### config.mk
export PLATFORM = asap7
export DESIGN_NAME = pipe_ctrl
export DESIGN_NICKNAME = d
export VERILOG_FILES = /design/src/rtl/y86_pkg.sv /design/src/rtl/pipe_perf_cnt.sv /design/src/rtl/pipe_ctrl.sv
export SDC_FILE = /design/constraint.sdc
export NUM_CORES = 1
export LEC_CHECK = 0
export BUFFER_PORTS_ARGS = -buffer_cell BUFx4_ASAP7_75t_R
export CELL_PAD_IN_SITES_DETAIL_PLACEMENT = 0
export CELL_PAD_IN_SITES_GLOBAL_PLACEMENT = 1
export CORE_ASPECT_RATIO = 0.8
export CORE_MARGIN = 0.5
export CORE_UTILIZATION = 40
export CORNER = TC
export CTS_CLUSTER_DIAMETER = 40
export DETAILED_ROUTE_END_ITERATION = 7
export PLACE_DENSITY = 0.83
export SLEW_MARGIN = 20
export SYNTH_ARGS = -nofsm -noshare
export SYNTH_HDL_FRONTEND = slang
export SYNTH_SLANG_ARGS = --single-unit
### constraint.sdc
# times in ps, capacitances in fF
create_clock -name clk -period 960 [get_ports clk]
set_input_delay 192 -clock clk [delete_from_list [all_inputs] [get_ports clk]]
set_output_delay 192 -clock clk [all_outputs]
set_load 5 [all_outputs]
### src/rtl/y86_pkg.sv
// Shared Y86-64 encodings: instruction codes, stage status codes and the
// one-hot processor status reported by the pipeline control unit.
package y86_pkg;

    localparam logic [3:0] I_HALT   = 4'h0;
    localparam logic [3:0] I_NOP    = 4'h1;
    localparam logic [3:0] I_CMOV   = 4'h2;
    localparam logic [3:0] I_IRMOVQ = 4'h3;
    localparam logic [3:0] I_RMMOVQ = 4'h4;
    localparam logic [3:0] I_MRMOVQ = 4'h5;
    localparam logic [3:0] I_OPQ    = 4'h6;
    localparam logic [3:0] I_JXX    = 4'h7;
    localparam logic [3:0] I_CALL   = 4'h8;
    localparam logic [3:0] I_RET    = 4'h9;
    localparam logic [3:0] I_PUSHQ  = 4'hA;
    localparam logic [3:0] I_POPQ   = 4'hB;

    localparam logic [1:0] STAT_AOK = 2'd0;
    localparam logic [1:0] STAT_HLT = 2'd1;
    localparam logic [1:0] STAT_ADR = 2'd2;
    localparam logic [1:0] STAT_INS = 2'd3;

    localparam logic [2:0] CPU_AOK = 3'b001;
    localparam logic [2:0] CPU_ERR = 3'b010;
    localparam logic [2:0] CPU_HLT = 3'b100;

    localparam logic [3:0] REG_NONE = 4'hF;

    typedef enum logic [1:0] {
        ST_RUN    = 2'd0,
        ST_HALTED = 2'd1,
        ST_FAULT  = 2'd2
    } cpu_state_e;

    function automatic logic [2:0] state_to_stat(input cpu_state_e s);
        case (s)
            ST_HALTED: return CPU_HLT;
            ST_FAULT:  return CPU_ERR;
            default:   return CPU_AOK;
        endcase
    endfunction

endpackage

### src/rtl/pipe_perf_cnt.sv
// Three independent saturating event counters (cycles, retires, stalls).
module pipe_perf_cnt #(
    parameter int CNT_W = 32
) (
    input  logic             clk,
    input  logic             rst,
    input  logic             cyc_en,
    input  logic             ret_en,
    input  logic             stall_en,
    output logic [CNT_W-1:0] cyc_cnt,
    output logic [CNT_W-1:0] ret_cnt,
    output logic [CNT_W-1:0] stall_cnt
);

    localparam logic [CNT_W-1:0] CNT_MAX = {CNT_W{1'b1}};

    logic [CNT_W-1:0] cyc_q, cyc_d;
    logic [CNT_W-1:0] ret_q, ret_d;
    logic [CNT_W-1:0] stall_q, stall_d;

    // Counters stick at all-ones rather than wrapping.
    always_comb begin
        cyc_d   = cyc_q;
        ret_d   = ret_q;
        stall_d = stall_q;
        if (cyc_en && cyc_q != CNT_MAX) begin
            cyc_d = cyc_q + 1'b1;
        end
        if (ret_en && ret_q != CNT_MAX) begin
            ret_d = ret_q + 1'b1;
        end
        if (stall_en && stall_q != CNT_MAX) begin
            stall_d = stall_q + 1'b1;
        end
    end

    always_ff @(posedge clk) begin
        if (rst) begin
            cyc_q   <= '0;
            ret_q   <= '0;
            stall_q <= '0;
        end else begin
            cyc_q   <= cyc_d;
            ret_q   <= ret_d;
            stall_q <= stall_d;
        end
    end

    assign cyc_cnt   = cyc_q;
    assign ret_cnt   = ret_q;
    assign stall_cnt = stall_q;

endmodule

### src/rtl/pipe_ctrl.sv
// Y86-64 pipeline control: per-cycle stall/bubble decisions from hazard
// inputs, the RUN/HALTED/FAULT status machine and performance counters.
module pipe_ctrl
    import y86_pkg::*;
#(
    parameter int         CNT_W    = 32,
    parameter logic [3:0] REG_NONE = 4'hF
) (
    input  logic             clk,
    input  logic             rst,
    input  logic [3:0]       D_icode,
    input  logic [3:0]       d_srcA,
    input  logic [3:0]       d_srcB,
    input  logic [3:0]       E_icode,
    input  logic [3:0]       E_dstM,
    input  logic             e_cnd,
    input  logic [3:0]       M_icode,
    input  logic [1:0]       m_stat,
    input  logic [1:0]       W_stat,
    input  logic             W_valid,
    output logic             F_stall,
    output logic             D_stall,
    output logic             D_bubble,
    output logic             E_bubble,
    output logic             M_bubble,
    output logic             W_stall,
    output logic             set_cc,
    output logic [2:0]       cpu_stat,
    output logic             done,
    output logic [CNT_W-1:0] cyc_cnt,
    output logic [CNT_W-1:0] ret_cnt,
    output logic [CNT_W-1:0] stall_cnt
);

    cpu_state_e state_q, state_d;
    logic [2:0] cpu_stat_q, cpu_stat_d;
    logic       done_q, done_d;

    logic load_use, ret_pend, mispred, exc_m, exc_w, run;

    assign load_use = (E_icode == I_MRMOVQ || E_icode == I_POPQ) &&
                      (E_dstM != REG_NONE) &&
                      (E_dstM == d_srcA || E_dstM == d_srcB);
    assign ret_pend = (D_icode == I_RET) || (E_icode == I_RET) || (M_icode == I_RET);
    assign mispred  = (E_icode == I_JXX) && !e_cnd;
    assign exc_m    = (m_stat != STAT_AOK);
    assign exc_w    = (W_stat != STAT_AOK);
    assign run      = (state_q == ST_RUN);

    // Once stopped the whole pipeline is frozen regardless of hazards.
    always_comb begin
        F_stall  = 1'b1;
        D_stall  = 1'b1;
        D_bubble = 1'b0;
        E_bubble = 1'b0;
        M_bubble = 1'b0;
        W_stall  = 1'b1;
        set_cc   = 1'b0;
        if (run) begin
            F_stall  = load_use | ret_pend;
            D_stall  = load_use;
            D_bubble = mispred | (!load_use & ret_pend);
            E_bubble = mispred | load_use;
            M_bubble = exc_m | exc_w;
            W_stall  = exc_w;
            set_cc   = (E_icode == I_OPQ) & !exc_m & !exc_w;
        end
    end

    always_comb begin
        state_d = state_q;
        done_d  = 1'b0;
        case (state_q)
            ST_RUN: begin
                if (W_valid && W_stat == STAT_HLT) begin
                    state_d = ST_HALTED;
                    done_d  = 1'b1;
                end else if (W_valid && (W_stat == STAT_ADR || W_stat == STAT_INS)) begin
                    state_d = ST_FAULT;
                    done_d  = 1'b1;
                end
            end
            default: state_d = state_q;
        endcase
        cpu_stat_d = state_to_stat(state_d);
    end

    always_ff @(posedge clk) begin
        if (rst) begin
            state_q    <= ST_RUN;
            cpu_stat_q <= CPU_AOK;
            done_q     <= 1'b0;
        end else begin
            state_q    <= state_d;
            cpu_stat_q <= cpu_stat_d;
            done_q     <= done_d;
        end
    end

    assign cpu_stat = cpu_stat_q;
    assign done     = done_q;

    pipe_perf_cnt #(
        .CNT_W(CNT_W)
    ) u_perf_cnt (
        .clk      (clk),
        .rst      (rst),
        .cyc_en   (run),
        .ret_en   (run && W_valid && W_stat == STAT_AOK && !W_stall),
        .stall_en (run && F_stall),
        .cyc_cnt  (cyc_cnt),
        .ret_cnt  (ret_cnt),
        .stall_cnt(stall_cnt)
    );

endmodule

## After elaboration in Yosys (flattened, before gate mapping)

Cells that the tools add are included.

| word-level totals | value |
|---|---|
| register bits after elaboration | 102 |
| word-level logic and storage cells | 75 |
| output and inout bits | 107 |
| input bits | 32 |

| cells by class | value |
|---|---|
| bitwise operators | 8 |
| eq/ne operators | 18 |
| add/subtract/negate cells | 3 |
| muxes and demuxes | 13 |
| reduce and logical (&&, ||, !) cells | 27 |

Operator list:

| kind | count |
|---|---|
| $add A32 B1 Y32 const B | 3 |
| $ne A32 B32 Y1 const B | 3 |
| $eq A4 B4 Y1 const B | 4 |
| $eq A4 B3 Y1 const B | 3 |
| $logic_and A1 B1 Y1 | 12 |
| $mux W1 | 9 |
| $eq A4 B4 Y1 | 2 |
| $eq A2 B2 Y1 const B | 3 |
| $mux W2 | 3 |
| $pmux W3 S2 | 1 |
| $logic_not A1 Y1 | 5 |
| $logic_or A1 B1 Y1 | 5 |
| $eq A2 B1 Y1 const B | 2 |
| $logic_not A2 Y1 | 2 |
| $ne A4 B4 Y1 const B | 1 |
| $or A1 B1 Y1 | 4 |
| $reduce_bool A2 Y1 | 2 |
| $and A1 B1 Y1 | 3 |
| $reduce_or A2 Y1 | 1 |
| $not A1 Y1 | 1 |

## Depth between registers and ports, before layout

Gate-level depths: netlist of the first run.

| logic depth | value |
|---|---|
| word-level depth | 8 |
| depth in mapped cells | 9 |
| gate-level depth less buffers | 6 |

## Modules after synthesis

From an unflattened synthesis of the first run, not the netlist that was laid out.

| second synthesis, totals | value |
|---|---|
| cell total of the unflattened synthesis | 666 |
| area, all modules | 81.400 µm² |

Modules (own cells, without submodules):

| module | cells each | instances | area each (µm²) | sequential area each (µm²) |
|---|---|---|---|---|
| pipe_perf_cnt | 596 | 1 | 73.542 | 27.994 |
| pipe_ctrl | 70 | 1 | 7.859 | 1.750 |

## Least setup slack after synthesis of the first run

OpenSTA, ideal clock, no wires.

| timing | value |
|---|---|
| path type | input to output |
| start | input d_srcA[2] |
| end | output D_bubble |
| data arrival time | 359.5 ps |
| required time | 768.0 ps |
| buffers on the path | 0 |
| stages | 5 |
| path slack | 408.5 ps |
| path through | XOR2x2 > OR4x1 > AO221x1 > AND2x2 > AO21x1 |

| between the ends | value |
|---|---|
| longest elaborated chain between the ends | 7 |

Ends and longest elaborated chain:

| what | line | text |
|---|---|---|
| from (decl) | pipe_ctrl.sv:12 | `input logic [3:0] d_srcA,` |
| $eq A4 B4 Y1 | pipe_ctrl.sv:43 | `(E_dstM == d_srcA \|\| E_dstM == d_srcB);` |
| $logic_or A1 B1 Y1 | pipe_ctrl.sv:43 |  |
| $logic_and A1 B1 Y1 | pipe_ctrl.sv:42 | `(E_dstM != REG_NONE) &&` |
| $logic_not A1 Y1 | pipe_ctrl.sv:62 | `D_bubble = mispred \| (!load_use & ret_pend);` |
| $and A1 B1 Y1 | pipe_ctrl.sv:62 |  |
| $or A1 B1 Y1 | pipe_ctrl.sv:62 |  |
| $mux W1 | pipe_ctrl.sv:59 | `if (run) begin` |
| to (decl) | pipe_ctrl.sv:23 | `output logic D_bubble,` |

No other way between the ends.

## Final worst setup path of the first run

| timing | value |
|---|---|
| start | input E_dstM[2] |
| end | output D_bubble |

| between the ends | value |
|---|---|
| longest elaborated chain between the ends | 7 |
| elaborated cells between the ends (all ways) | 10 |
| those cells by class | eq/ne: 3; mux: 1; bitwise: 2; reduce/logical: 4 |

Ends and longest elaborated chain:

| what | line | text |
|---|---|---|
| from (decl) | pipe_ctrl.sv:15 | `input logic [3:0] E_dstM,` |
| $ne A4 B4 Y1 / $eq A4 B4 Y1 (equally long branches) | pipe_ctrl.sv:42, pipe_ctrl.sv:43 |  |
| $logic_and A1 B1 Y1 / $logic_or A1 B1 Y1 (equally long branches) | pipe_ctrl.sv:41, pipe_ctrl.sv:43 |  |
| $logic_and A1 B1 Y1 * | pipe_ctrl.sv:42 |  |
| $logic_not A1 Y1 * | pipe_ctrl.sv:62 |  |
| $and A1 B1 Y1 * | pipe_ctrl.sv:62 |  |
| $or A1 B1 Y1 * | pipe_ctrl.sv:62 |  |
| $mux W1 * | pipe_ctrl.sv:59 |  |

Mark *: on every way between the ends. The rest lies on a longest branch, timed or not.

==> results of run 1 <==
[power breakdown]
group / leakage [uW] / switching (uW) / internal (uW) / total, uW
logic: 0.0745 / 12.8 / 10.5 / 23.4
clock network: 0.00200 / 43.0 / 26.4 / 69.5
registers: 0.0224 / 1.30 / 126 / 128
[synthesized netlist by cell type (all sizes together)]
cell type	count	share of area (%)
AO31	1	0.29
AND3	44	4.9
NOR2	22	2.4
BUF	24	2.7
OR2	24	2.6
OR5	16	2.3
OR3	51	5.6
OA21	20	2.6
AND2	21	2.3
OR4	37	4.8
DFFHQN	102	37
AO221	2	0.37
AND4	10	1.3
XNOR2	17	3.4
AOI211	5	1.1
AOI221	5	1.3
OA31	6	1.6
AO211	1	0.29
XOR2	8	1.6
OAI21	28	4.1
AOI21	9	1.3
AO21	23	2.5
NAND2	17	1.9
OA211	21	3.1
INV	119	6.5
AND5	5	0.73
NOR3	6	1.2
[worst max-delay path, cell delays in order]
cell                 delay [ps]
BUFx4_ASAP7_75t_R            24
XOR2x2_ASAP7_75t_R           27
OR4x1_ASAP7_75t_R            42
AO221x1_ASAP7_75t_R          44
AND2x2_ASAP7_75t_R           28
AO21x1_ASAP7_75t_R           21
BUFx4_ASAP7_75t_R            31
[kinds of logic after synthesis]
logic type | synth area share (%)
compound gates | 18.5
flops | 37.3
buf+inv | 9.19
xor+xnor | 5.02
simple gates | 30.0
[sequential cells by signal, summed over array words and instances, names as in the netlist]
signal	cells
u_perf_cnt.cyc_cnt	32
u_perf_cnt.ret_cnt	32
u_perf_cnt.stall_cnt	32
cpu_stat	3
state_q	2
done	1
[final timing paths]
| check | endpoint | slack [ps] |
|---|---|---|
| setup / recovery | D_bubble | 358 |
| hold / removal | u_perf_cnt.cyc_cnt[30] | 56 |
| setup reg to reg | u_perf_cnt.cyc_cnt[18] | 542 |
| hold reg to reg | u_perf_cnt.cyc_cnt[30] | 56 |
[routing by layer]
metal	GRT usage, %	wire [microns]	share of wire (%)	vias up
M3	16.8	758	46	354
M7	0	0	0	-
M2	20.1	668	41	3297
M4	4.49	178	11	64
M1	-	-	-	2471
M6	0	0	0	0
M5	2.01	41	2.5	0
[area by class of cell]
| cell class | instances | area [sq um] |
|---|---|---|
| Tap cell | 92 | 2.68 |
| Clock buffer | 12 | 1.31 |
| Inverter | 119 | 5.22 |
| Fill cell | 996 | 99.0 |
| Sequential cell | 102 | 29.7 |
| Clock inverter | 4 | 0.350 |
| Timing Repair Buffer | 139 | 14.2 |
| Multi-Input combinational cell | 399 | 42.7 |
[cells in the final DEF (no fill, tap or decap), drive strengths merged, types with 2 or more instances in the layout]
master,n
OR5,16
AND4,10
AO221,2
OR2,24
NOR3,6
AOI21,9
XOR2,8
AO21,23
DFFHQN,102
OA31,6
NOR2,22
OR4,37
INV,123
OA211,21
AND5,5
NAND2,17
XNOR2,17
AND3,44
AOI211,5
AOI221,5
OA21,20
AND2,21
BUF,151
OR3,51
OAI21,28
[per-stage QoR]
stage                     hold WS [ps]  area [sq um]  utilization, %
after detailed placement          57.4          94.6            48.4
after floorplan                   54.3          79.8               -
after CTS                         57.0          96.2            49.3
after global placement            56.0          94.6            48.4
after global routing              58.7          96.2            49.3
final                             56.2          96.2            49.3
==> results.toml, run 1 <==
[yosys]
synth_nets = 676
synthesis.yosys.warnings = 1
synth_seq_area_share_pct = 37.3
yosys_register_bits = 102
syn_area_sq_um = 79.8
post_synthesis_cell_type_count = 32
mean_instance_size_in_the_synthesized_netlist_sq_um = 0.124
syn-instance-count = 644

[timing]
layout_worst_path_cycle_share_pct = 62.8
worst_slew_pin_tran_ps = 209
final_sum_of_negative_setup_slack_ps = 0
fmaxAchievable_mhz = 1660
setup_viol = 0
fin_worst_skew_ps = 5.47
worst_slew_margin_rel_pct = 34.7
rsz_0062_raised_after_global_routing = "no"
finalWorstSetupSlack_ps = 358
slew_violations = 0
final.min_clock_period_ps = 602
timing.final.hold_violations = 0

[setup_path]
critPathRequiredTime_ps = 768
timing.reg2reg.worst_path_depth = 6
cp-end-kind = "output port"
critPathLaunch = "E_dstM[2]"
critical_path_class = "input pin to output port"
launching_point_of_the_worst_reg2reg_path = "u_perf_cnt.cyc_cnt[0]"
critical_path.startpoint_type = "input pin"
cp.arrival_ps = 410
timing.critical_path.fanout_max = 4

[power_and_ir_drop]
static-leakage-power_uw = 0.0989
totalPowerFinal_uw = 220
power_density_mw_per_mm2 = 2290
max-vdd-ir-drop_mv = 1.02

[placed_design]
dp_worst_setup_slack_ps = 359
place.gp.congestion = 0.550
place.port_buffers = 138
final_hpwl_from_detailed_placement_microns = 1250
number_of_placed_instances_with_taps_included = 851

[run]
max_cap_violations = 0

[drt]
routed_wl_microns = 1650
first_iter_violations = 96
detailroute.via_count = 6186
vias_per_cell = 7.13
drc_errors = 0
avgRoutedWirePerCell_microns = 1.90
drt_pass1_iterations = 4
drt.antenna.violating_nets = 0

[grt]
grt_max_degree = 85
grt_usage_pct = 8.89
grt_pass1_vias = 5986
gr-total-overflow = 0
global_route_wire_length_before_repair_microns = 2680

[outcome]
outcome = "completed"

[clock_tree]
htree_levels = 3
clk_latency_ps = 68
clkSinkCount = 102
post-cts-setup-buffers = 0
resized_gates_after_cts = 0
max-clock-path-buffers = 2
path_clk_slew_ps = 31
hold_fix_buffer_count_after_cts = 0
clock-root-buffer = "BUFx4_ASAP7_75t_R"
cts_inserted_buffers = 9
cts_tree = "built"

[floorplanning]
die_area_sq_um = 229
die_height_microns = 13.6
i_o_pin_count = 139
rows = 46
core_area_sq_um = 195
floorplan.initialDensity_pct = 40.9
die_w_microns = 16.8

[min_path]
min-delay-path-class = "flop to flop"
holdCritStartpoint = "u_perf_cnt.cyc_cnt[31]"
hold_depth = 1

[finish]
flow.area_growth_from_synthesis_pct = 20.6
drive_above_1_share_pct = 36.1
net_count_reported_at_finish = 802
final-instance-count-excl-fill = 867
antennaDiodeCount = 0
Note: power is estimated with default switching activity, not from simulation.
==> run 2: changes to the inputs <==
Settings changed: ABC_AREA set to 1.
Clock period 960 ps to 505 ps, I/O delays scaled along.
==> results.toml, run 2 <==
[outcome]
outcome = "completed"

[floorplanning]
core_area_sq_um = 268
die_height_microns = 15.8
die_w_microns = 19.5
die_area_sq_um = 307
rows = 54
floorplan.initialDensity_pct = 40.7
i_o_pin_count = 139

[drt]
m2_length_microns = 954
first_iter_violations = 105
drc_errors = 0
drt_pass1_iterations = 5
routed_wl_microns = 2130
vias_per_cell = 6.55
detailroute.via_count = 7688
detailroute.wirelength.m3_microns = 939
avgRoutedWirePerCell_microns = 1.82
dr_wl_m4_microns = 194
drt.antenna.violating_nets = 0

[setup_path]
crit_slowest_cell = "XOR2x2_ASAP7_75t_R"
critical_path.startpoint_type = "input pin"
critical_path_class = "input pin to output port"
critPathRequiredTime_ps = 404
worst_path_most_repeated_cell = "NAND2x1_ASAP7_75t_R"
path_depth = 9
timing.critical_path.buf_inv = 2
cp.arrival_ps = 286
cp-end-kind = "output port"
slowest_delay_ps = 34
critical_path_cell_sequence = "BUFx4, XOR2x2, NOR2x1, NAND2x1, NAND2x1, NAND2x1, NAND2x1, OAI21x1, BUFx4"
timing.reg2reg.worst_path_depth = 9
timing.critical_path.fanout_max = 3
crit_family = "simple AND/OR/NAND/NOR gates"

[placed_design]
final_hpwl_from_detailed_placement_microns = 1660
place.gp.congestion = 0.531
dp_worst_setup_slack_ps = 112
place.port_buffers = 138
dpl_cell_area_sq_um = 124

[yosys]
synthTopCellsByCount = "NAND2x1_ASAP7_75t_R (168), NOR2x1_ASAP7_75t_R (132), INVx1_ASAP7_75t_R (119), DFFHQNx1_ASAP7_75t_R (102), AOI21x1_ASAP7_75t_R (95)"
yosys.cell_count.top_type = "NAND2x1_ASAP7_75t_R"
synth_seq_area_share_pct = 27.2
yosys_most_used_dff = "DFFHQNx1_ASAP7_75t_R"
yosysTopAreaCell = "DFFHQNx1_ASAP7_75t_R"
synthTopCellsByArea = "DFFHQNx1_ASAP7_75t_R (27%), NAND2x1_ASAP7_75t_R (13%), NOR2x1_ASAP7_75t_R (11%), AOI21x1_ASAP7_75t_R (10%), XOR2x2_ASAP7_75t_R (6.2%)"
netlist.area_leader.share_pct = 27.2
syn-instance-count = 931
synthesis.yosys.warnings = 1
asyncSetResetFlopFracSynth_pct = 0
mean_instance_size_in_the_synthesized_netlist_sq_um = 0.117
yosys_register_bits = 102
post_synthesis_cell_type_count = 34
syn_area_sq_um = 109
synth_nets = 963

[finish]
antennaDiodeCount = 0
fin_area_sq_um = 126
layout.cells.most_common = "NAND2x1_ASAP7_75t_R"
drive_above_1_share_pct = 28.7
layout_common_cells = "NAND2x1_ASAP7_75t_R (168), BUFx4_ASAP7_75t_R (147), NOR2x1_ASAP7_75t_R (132)"
final_util_pct = 47.1
fillerInstances = 1466
flow.area_growth_from_synthesis_pct = 15.8
net_count_reported_at_finish = 1092

[timing]
final.min_clock_period_ps = 387
finalWorstSetupSlack_ps = 118
worst_slew_pin_tran_ps = 185
fmaxAchievable_mhz = 2580
timing.final.hold_violations = 0
final_sum_of_negative_setup_slack_ps = 0
slew_violations = 0
setup_viol = 0
rsz_0062_raised_after_global_routing = "no"
layout_worst_path_cycle_share_pct = 76.7
fin_worst_skew_ps = 5.45
worst_slew_margin_rel_pct = 42.2

[power_and_ir_drop]
max-vdd-ir-drop_mv = 1.61
static-leakage-power_uw = 0.118
power_density_mw_per_mm2 = 3970

[clock_tree]
cts_inserted_buffers = 9
hold_fix_buffer_count_after_cts = 0
clk_latency_ps = 69
max-clock-path-buffers = 2
cts_tree = "built"
clkSinkCount = 102
path_clk_slew_ps = 31
post-cts-setup-buffers = 0
resized_gates_after_cts = 0
clock-root-buffer = "BUFx4_ASAP7_75t_R"
htree_levels = 3

[grt]
gr-total-overflow = 0
grt_max_degree = 33
global_route_wire_length_before_repair_microns = 3420
grt_usage_pct = 8.60
grt_pass1_vias = 7108

[min_path]
hold_depth = 1
min-delay-path-class = "flop to flop"

[run]
max_cap_violations = 0
-- run 2: cell count changes after synthesis, moves of 32 or more --
cell                 delta
XOR2x2_ASAP7_75t_R     +34
AOI21x1_ASAP7_75t_R    +86
NAND2x1_ASAP7_75t_R   +151
OR3x1_ASAP7_75t_R      -45
NOR2x1_ASAP7_75t_R    +110
OR4x1_ASAP7_75t_R      -32
-- run 2: worst reg2reg max path: cells and delay by family (launching register included) --
family | cells | stage delay (ps)
buf+inv | 1 | 47
flops | 1 | 76
compound gates | 1 | 37
simple gates | 7 | 212
-- run 2: area by class of cell --
class	instances	area, sq um	share of cell area, %
Clock buffer	13	1.84	1.45
Timing Repair Buffer	145	14.8	11.7
Multi-Input combinational cell	659	69.9	55.3
Clock inverter	3	0.248	0.196
Tap cell	108	3.15	2.49
Sequential cell	102	29.7	23.5
Inverter	143	6.81	5.39
-- run 2: worst paths after layout --
path | to | startpoint | slack [ps]
setup / recovery | D_bubble | E_dstM[2] | 118
hold / removal | u_perf_cnt.stall_cnt[31] | u_perf_cnt.stall_cnt[31] | 53
setup reg to reg | u_perf_cnt.ret_cnt[21] | u_perf_cnt.ret_cnt[0] | 121
hold reg to reg | u_perf_cnt.stall_cnt[31] | u_perf_cnt.stall_cnt[31] | 53
-- run 2: where the power goes --
group	leakage (uW)	switching [uW]	internal, uW
Sequential	0.0224	6.54	245
Clock	0.00275	84.9	73.3
Combinational	0.0933	57.4	34.8
-- run 2: layer usage --
metal	track usage, %	share of wire (%)
M7	0	0
M6	0	0
M5	1.69	2.0
M4	3.71	9.1
M3	15.6	44
M2	21.0	45
-- run 2: kinds of logic (layout without fill, tap and decap cells) --
kind of cell,Yosys count,in the layout,synth area share (%)
xor+xnor,43,43,6.32
simple gates,450,450,40.1
compound gates,166,166,17.5
buf+inv,170,304,8.75
flops,102,102,27.2
-- run 2: through the flow --
step	std cells	power [uW]	hold slack, ps
finish	1173	502	52.9
global route	1173	517	52.2
CTS	1173	506	53.4
detailed placement	1157	355	53.8
global placement	1157	355	53.5
floorplan	931	335	51.9
==> run 3: changes to the inputs <==
Settings changed: PLACE_DENSITY 0.83 to 0.8.
Clock period 505 ps to 360 ps, I/O delays scaled along.
==> results.toml, run 3 (same netlist as run 2, synthesis figures left out) <==
[setup_path]
timing.critical_path.fanout_max = 9
critical_path.startpoint_type = "flop"
critical_path_class = "flop to output port"
cp.arrival_ps = 274
launching_point_of_the_worst_reg2reg_path = "u_perf_cnt.cyc_cnt[0]"
cp-end-kind = "output port"
crit_end = "set_cc"
critPathLaunch = "state_q[0]"
worst-r2r-setup-slack_ps = 30
critPathRequiredTime_ps = 288
crit-reg2reg-capture = "u_perf_cnt.cyc_cnt[26]"
timing.reg2reg.worst_path_depth = 9

[timing]
layout_worst_path_cycle_share_pct = 96.2
fin_worst_skew_ps = 6.29
worst_slew_margin_rel_pct = 49.2
final_sum_of_negative_setup_slack_ps = 0
fmaxAchievable_mhz = 2890
slew_violations = 0
setup_viol = 0
timing.final.hold_violations = 0
final.min_clock_period_ps = 346
worst_slew_pin_tran_ps = 163
rsz_0062_raised_after_global_routing = "no"

[drt]
drc_errors = 0
drt_pass1_iterations = 3
first_iter_violations = 78
drt.antenna.violating_nets = 0
routed_wl_microns = 2150
detailroute.via_count = 7618
avgRoutedWirePerCell_microns = 1.81
vias_per_cell = 6.41

[power_and_ir_drop]
max-vdd-ir-drop_mv = 1.83
p_seq_share_pct = 49.2
static-leakage-power_uw = 0.122
power.combinational.fraction_pct = 19.1
power_density_mw_per_mm2 = 5570
cellInternalPower_uw = 503
clock_group_share_of_total_power_pct = 31.6
total_switching_power_uw = 212
power.switching_fraction_pct = 29.6

[finish]
flow.area_growth_from_synthesis_pct = 17.5
final_util_pct = 47.8
net_count_reported_at_finish = 1108
antennaDiodeCount = 0
layout_common_cells = "NAND2x1_ASAP7_75t_R (168), BUFx4_ASAP7_75t_R (147), NOR2x1_ASAP7_75t_R (132)"
drive_above_1_share_pct = 29.8
layout.cells.most_common = "NAND2x1_ASAP7_75t_R"

[placed_design]
final_hpwl_from_detailed_placement_microns = 1710
place.port_buffers = 138
place.gp.congestion = 0.541

[clock_tree]
cts_inserted_buffers = 9
htree_levels = 3
clock-root-buffer = "BUFx4_ASAP7_75t_R"
hold_fix_buffer_count_after_cts = 0
clkSinkCount = 102
cts_tree = "built"
clk_latency_ps = 71
path_clk_slew_ps = 33
max-clock-path-buffers = 2

[outcome]
outcome = "completed"

[floorplanning]
die_area_sq_um = 307
floorplan.initialDensity_pct = 40.7
core_area_sq_um = 268
die_w_microns = 19.5
i_o_pin_count = 139
rows = 54
die_height_microns = 15.8

[grt]
grt_usage_pct = 8.84
grt_pass1_vias = 7258
gr-total-overflow = 0
grt_max_degree = 34
global_route_wire_length_before_repair_microns = 3520

[min_path]
min-delay-path-class = "input pin to flop"

[run]
max_cap_violations = 0
==> run 3: worst min path at each step <==
stage	startpoint	end	cells past startpoint
finish	W_valid	done	2
global route	W_valid	done	2
CTS	W_valid	done	2
detailed placement	u_perf_cnt.stall_cnt[31]	u_perf_cnt.stall_cnt[31]	1
global placement	u_perf_cnt.ret_cnt[31]	u_perf_cnt.ret_cnt[31]	1
floorplan	u_perf_cnt.ret_cnt[31]	u_perf_cnt.ret_cnt[31]	1
==> run 3: cell type report <==
cell class | instances | area (sq um)
clock buffers | 14 | 1.91
clock inverters | 2 | 0.219
fillers | 1482 | 140
inverters | 143 | 6.81
multi-input cells | 659 | 69.9
flip-flops and latches | 102 | 29.7
well taps | 108 | 3.15
repair buffers | 161 | 16.5
==> run 3: layer usage <==
metal / wire length, microns / GRT usage, % / vias up
M1: - / - / 3180
M4: 162 / 3.16 / 76
M5: 48 / 1.81 / 0
M2: 994 / 22.3 / 4047
M7: 0 / 0 / -
M3: 947 / 15.9 / 315
M6: 0 / 0 / 0
==> run 3: repair_timing <==
| action | CTS | global route |
|---|---|---|
| gates cloned | 0 | 0 |
| endpoints found under the setup margin | 2 | 2 |
| setup buffers | 2 | 2 |
| pin swaps | 1 | 1 |
| resized for setup | 1 | 0 |
==> run 3: power by group through the flow <==
| stage | logic, uW | clock network, uW | registers, uW |
|---|---|---|---|
| after floorplan | 103 | 0 | 367 |
| after global placement | 136 | 0 | 367 |
| after detailed placement | 136 | 0 | 367 |
| after CTS | 137 | 231 | 352 |
| after global routing | 144 | 240 | 353 |
| final | 137 | 226 | 352 |
==> run 3: through the flow <==
stage | setup slack (ps) | hold WS, ps | cell area, sq um | cells | power [uW]
floorplan | 59.3 | 51.9 | 109 | 931 | 470
global placement | 33.5 | 53.2 | 126 | 1169 | 503
detailed placement | 29.4 | 53.8 | 126 | 1169 | 503
CTS | 3.00 | 23.9 | 128 | 1187 | 720
global route | 3.49 | 22.4 | 128 | 1189 | 736
finish | 13.8 | 26.2 | 128 | 1189 | 715
==> run 3: critical path, cell delays in order, from the launching register on <==
cell,delay (ps)
DFFHQNx1_ASAP7_75t_R,68
NAND2x2_ASAP7_75t_R,19
INVx4_ASAP7_75t_R,12
BUFx4f_ASAP7_75t_R,27
AND5x1_ASAP7_75t_R,44
BUFx4_ASAP7_75t_R,31
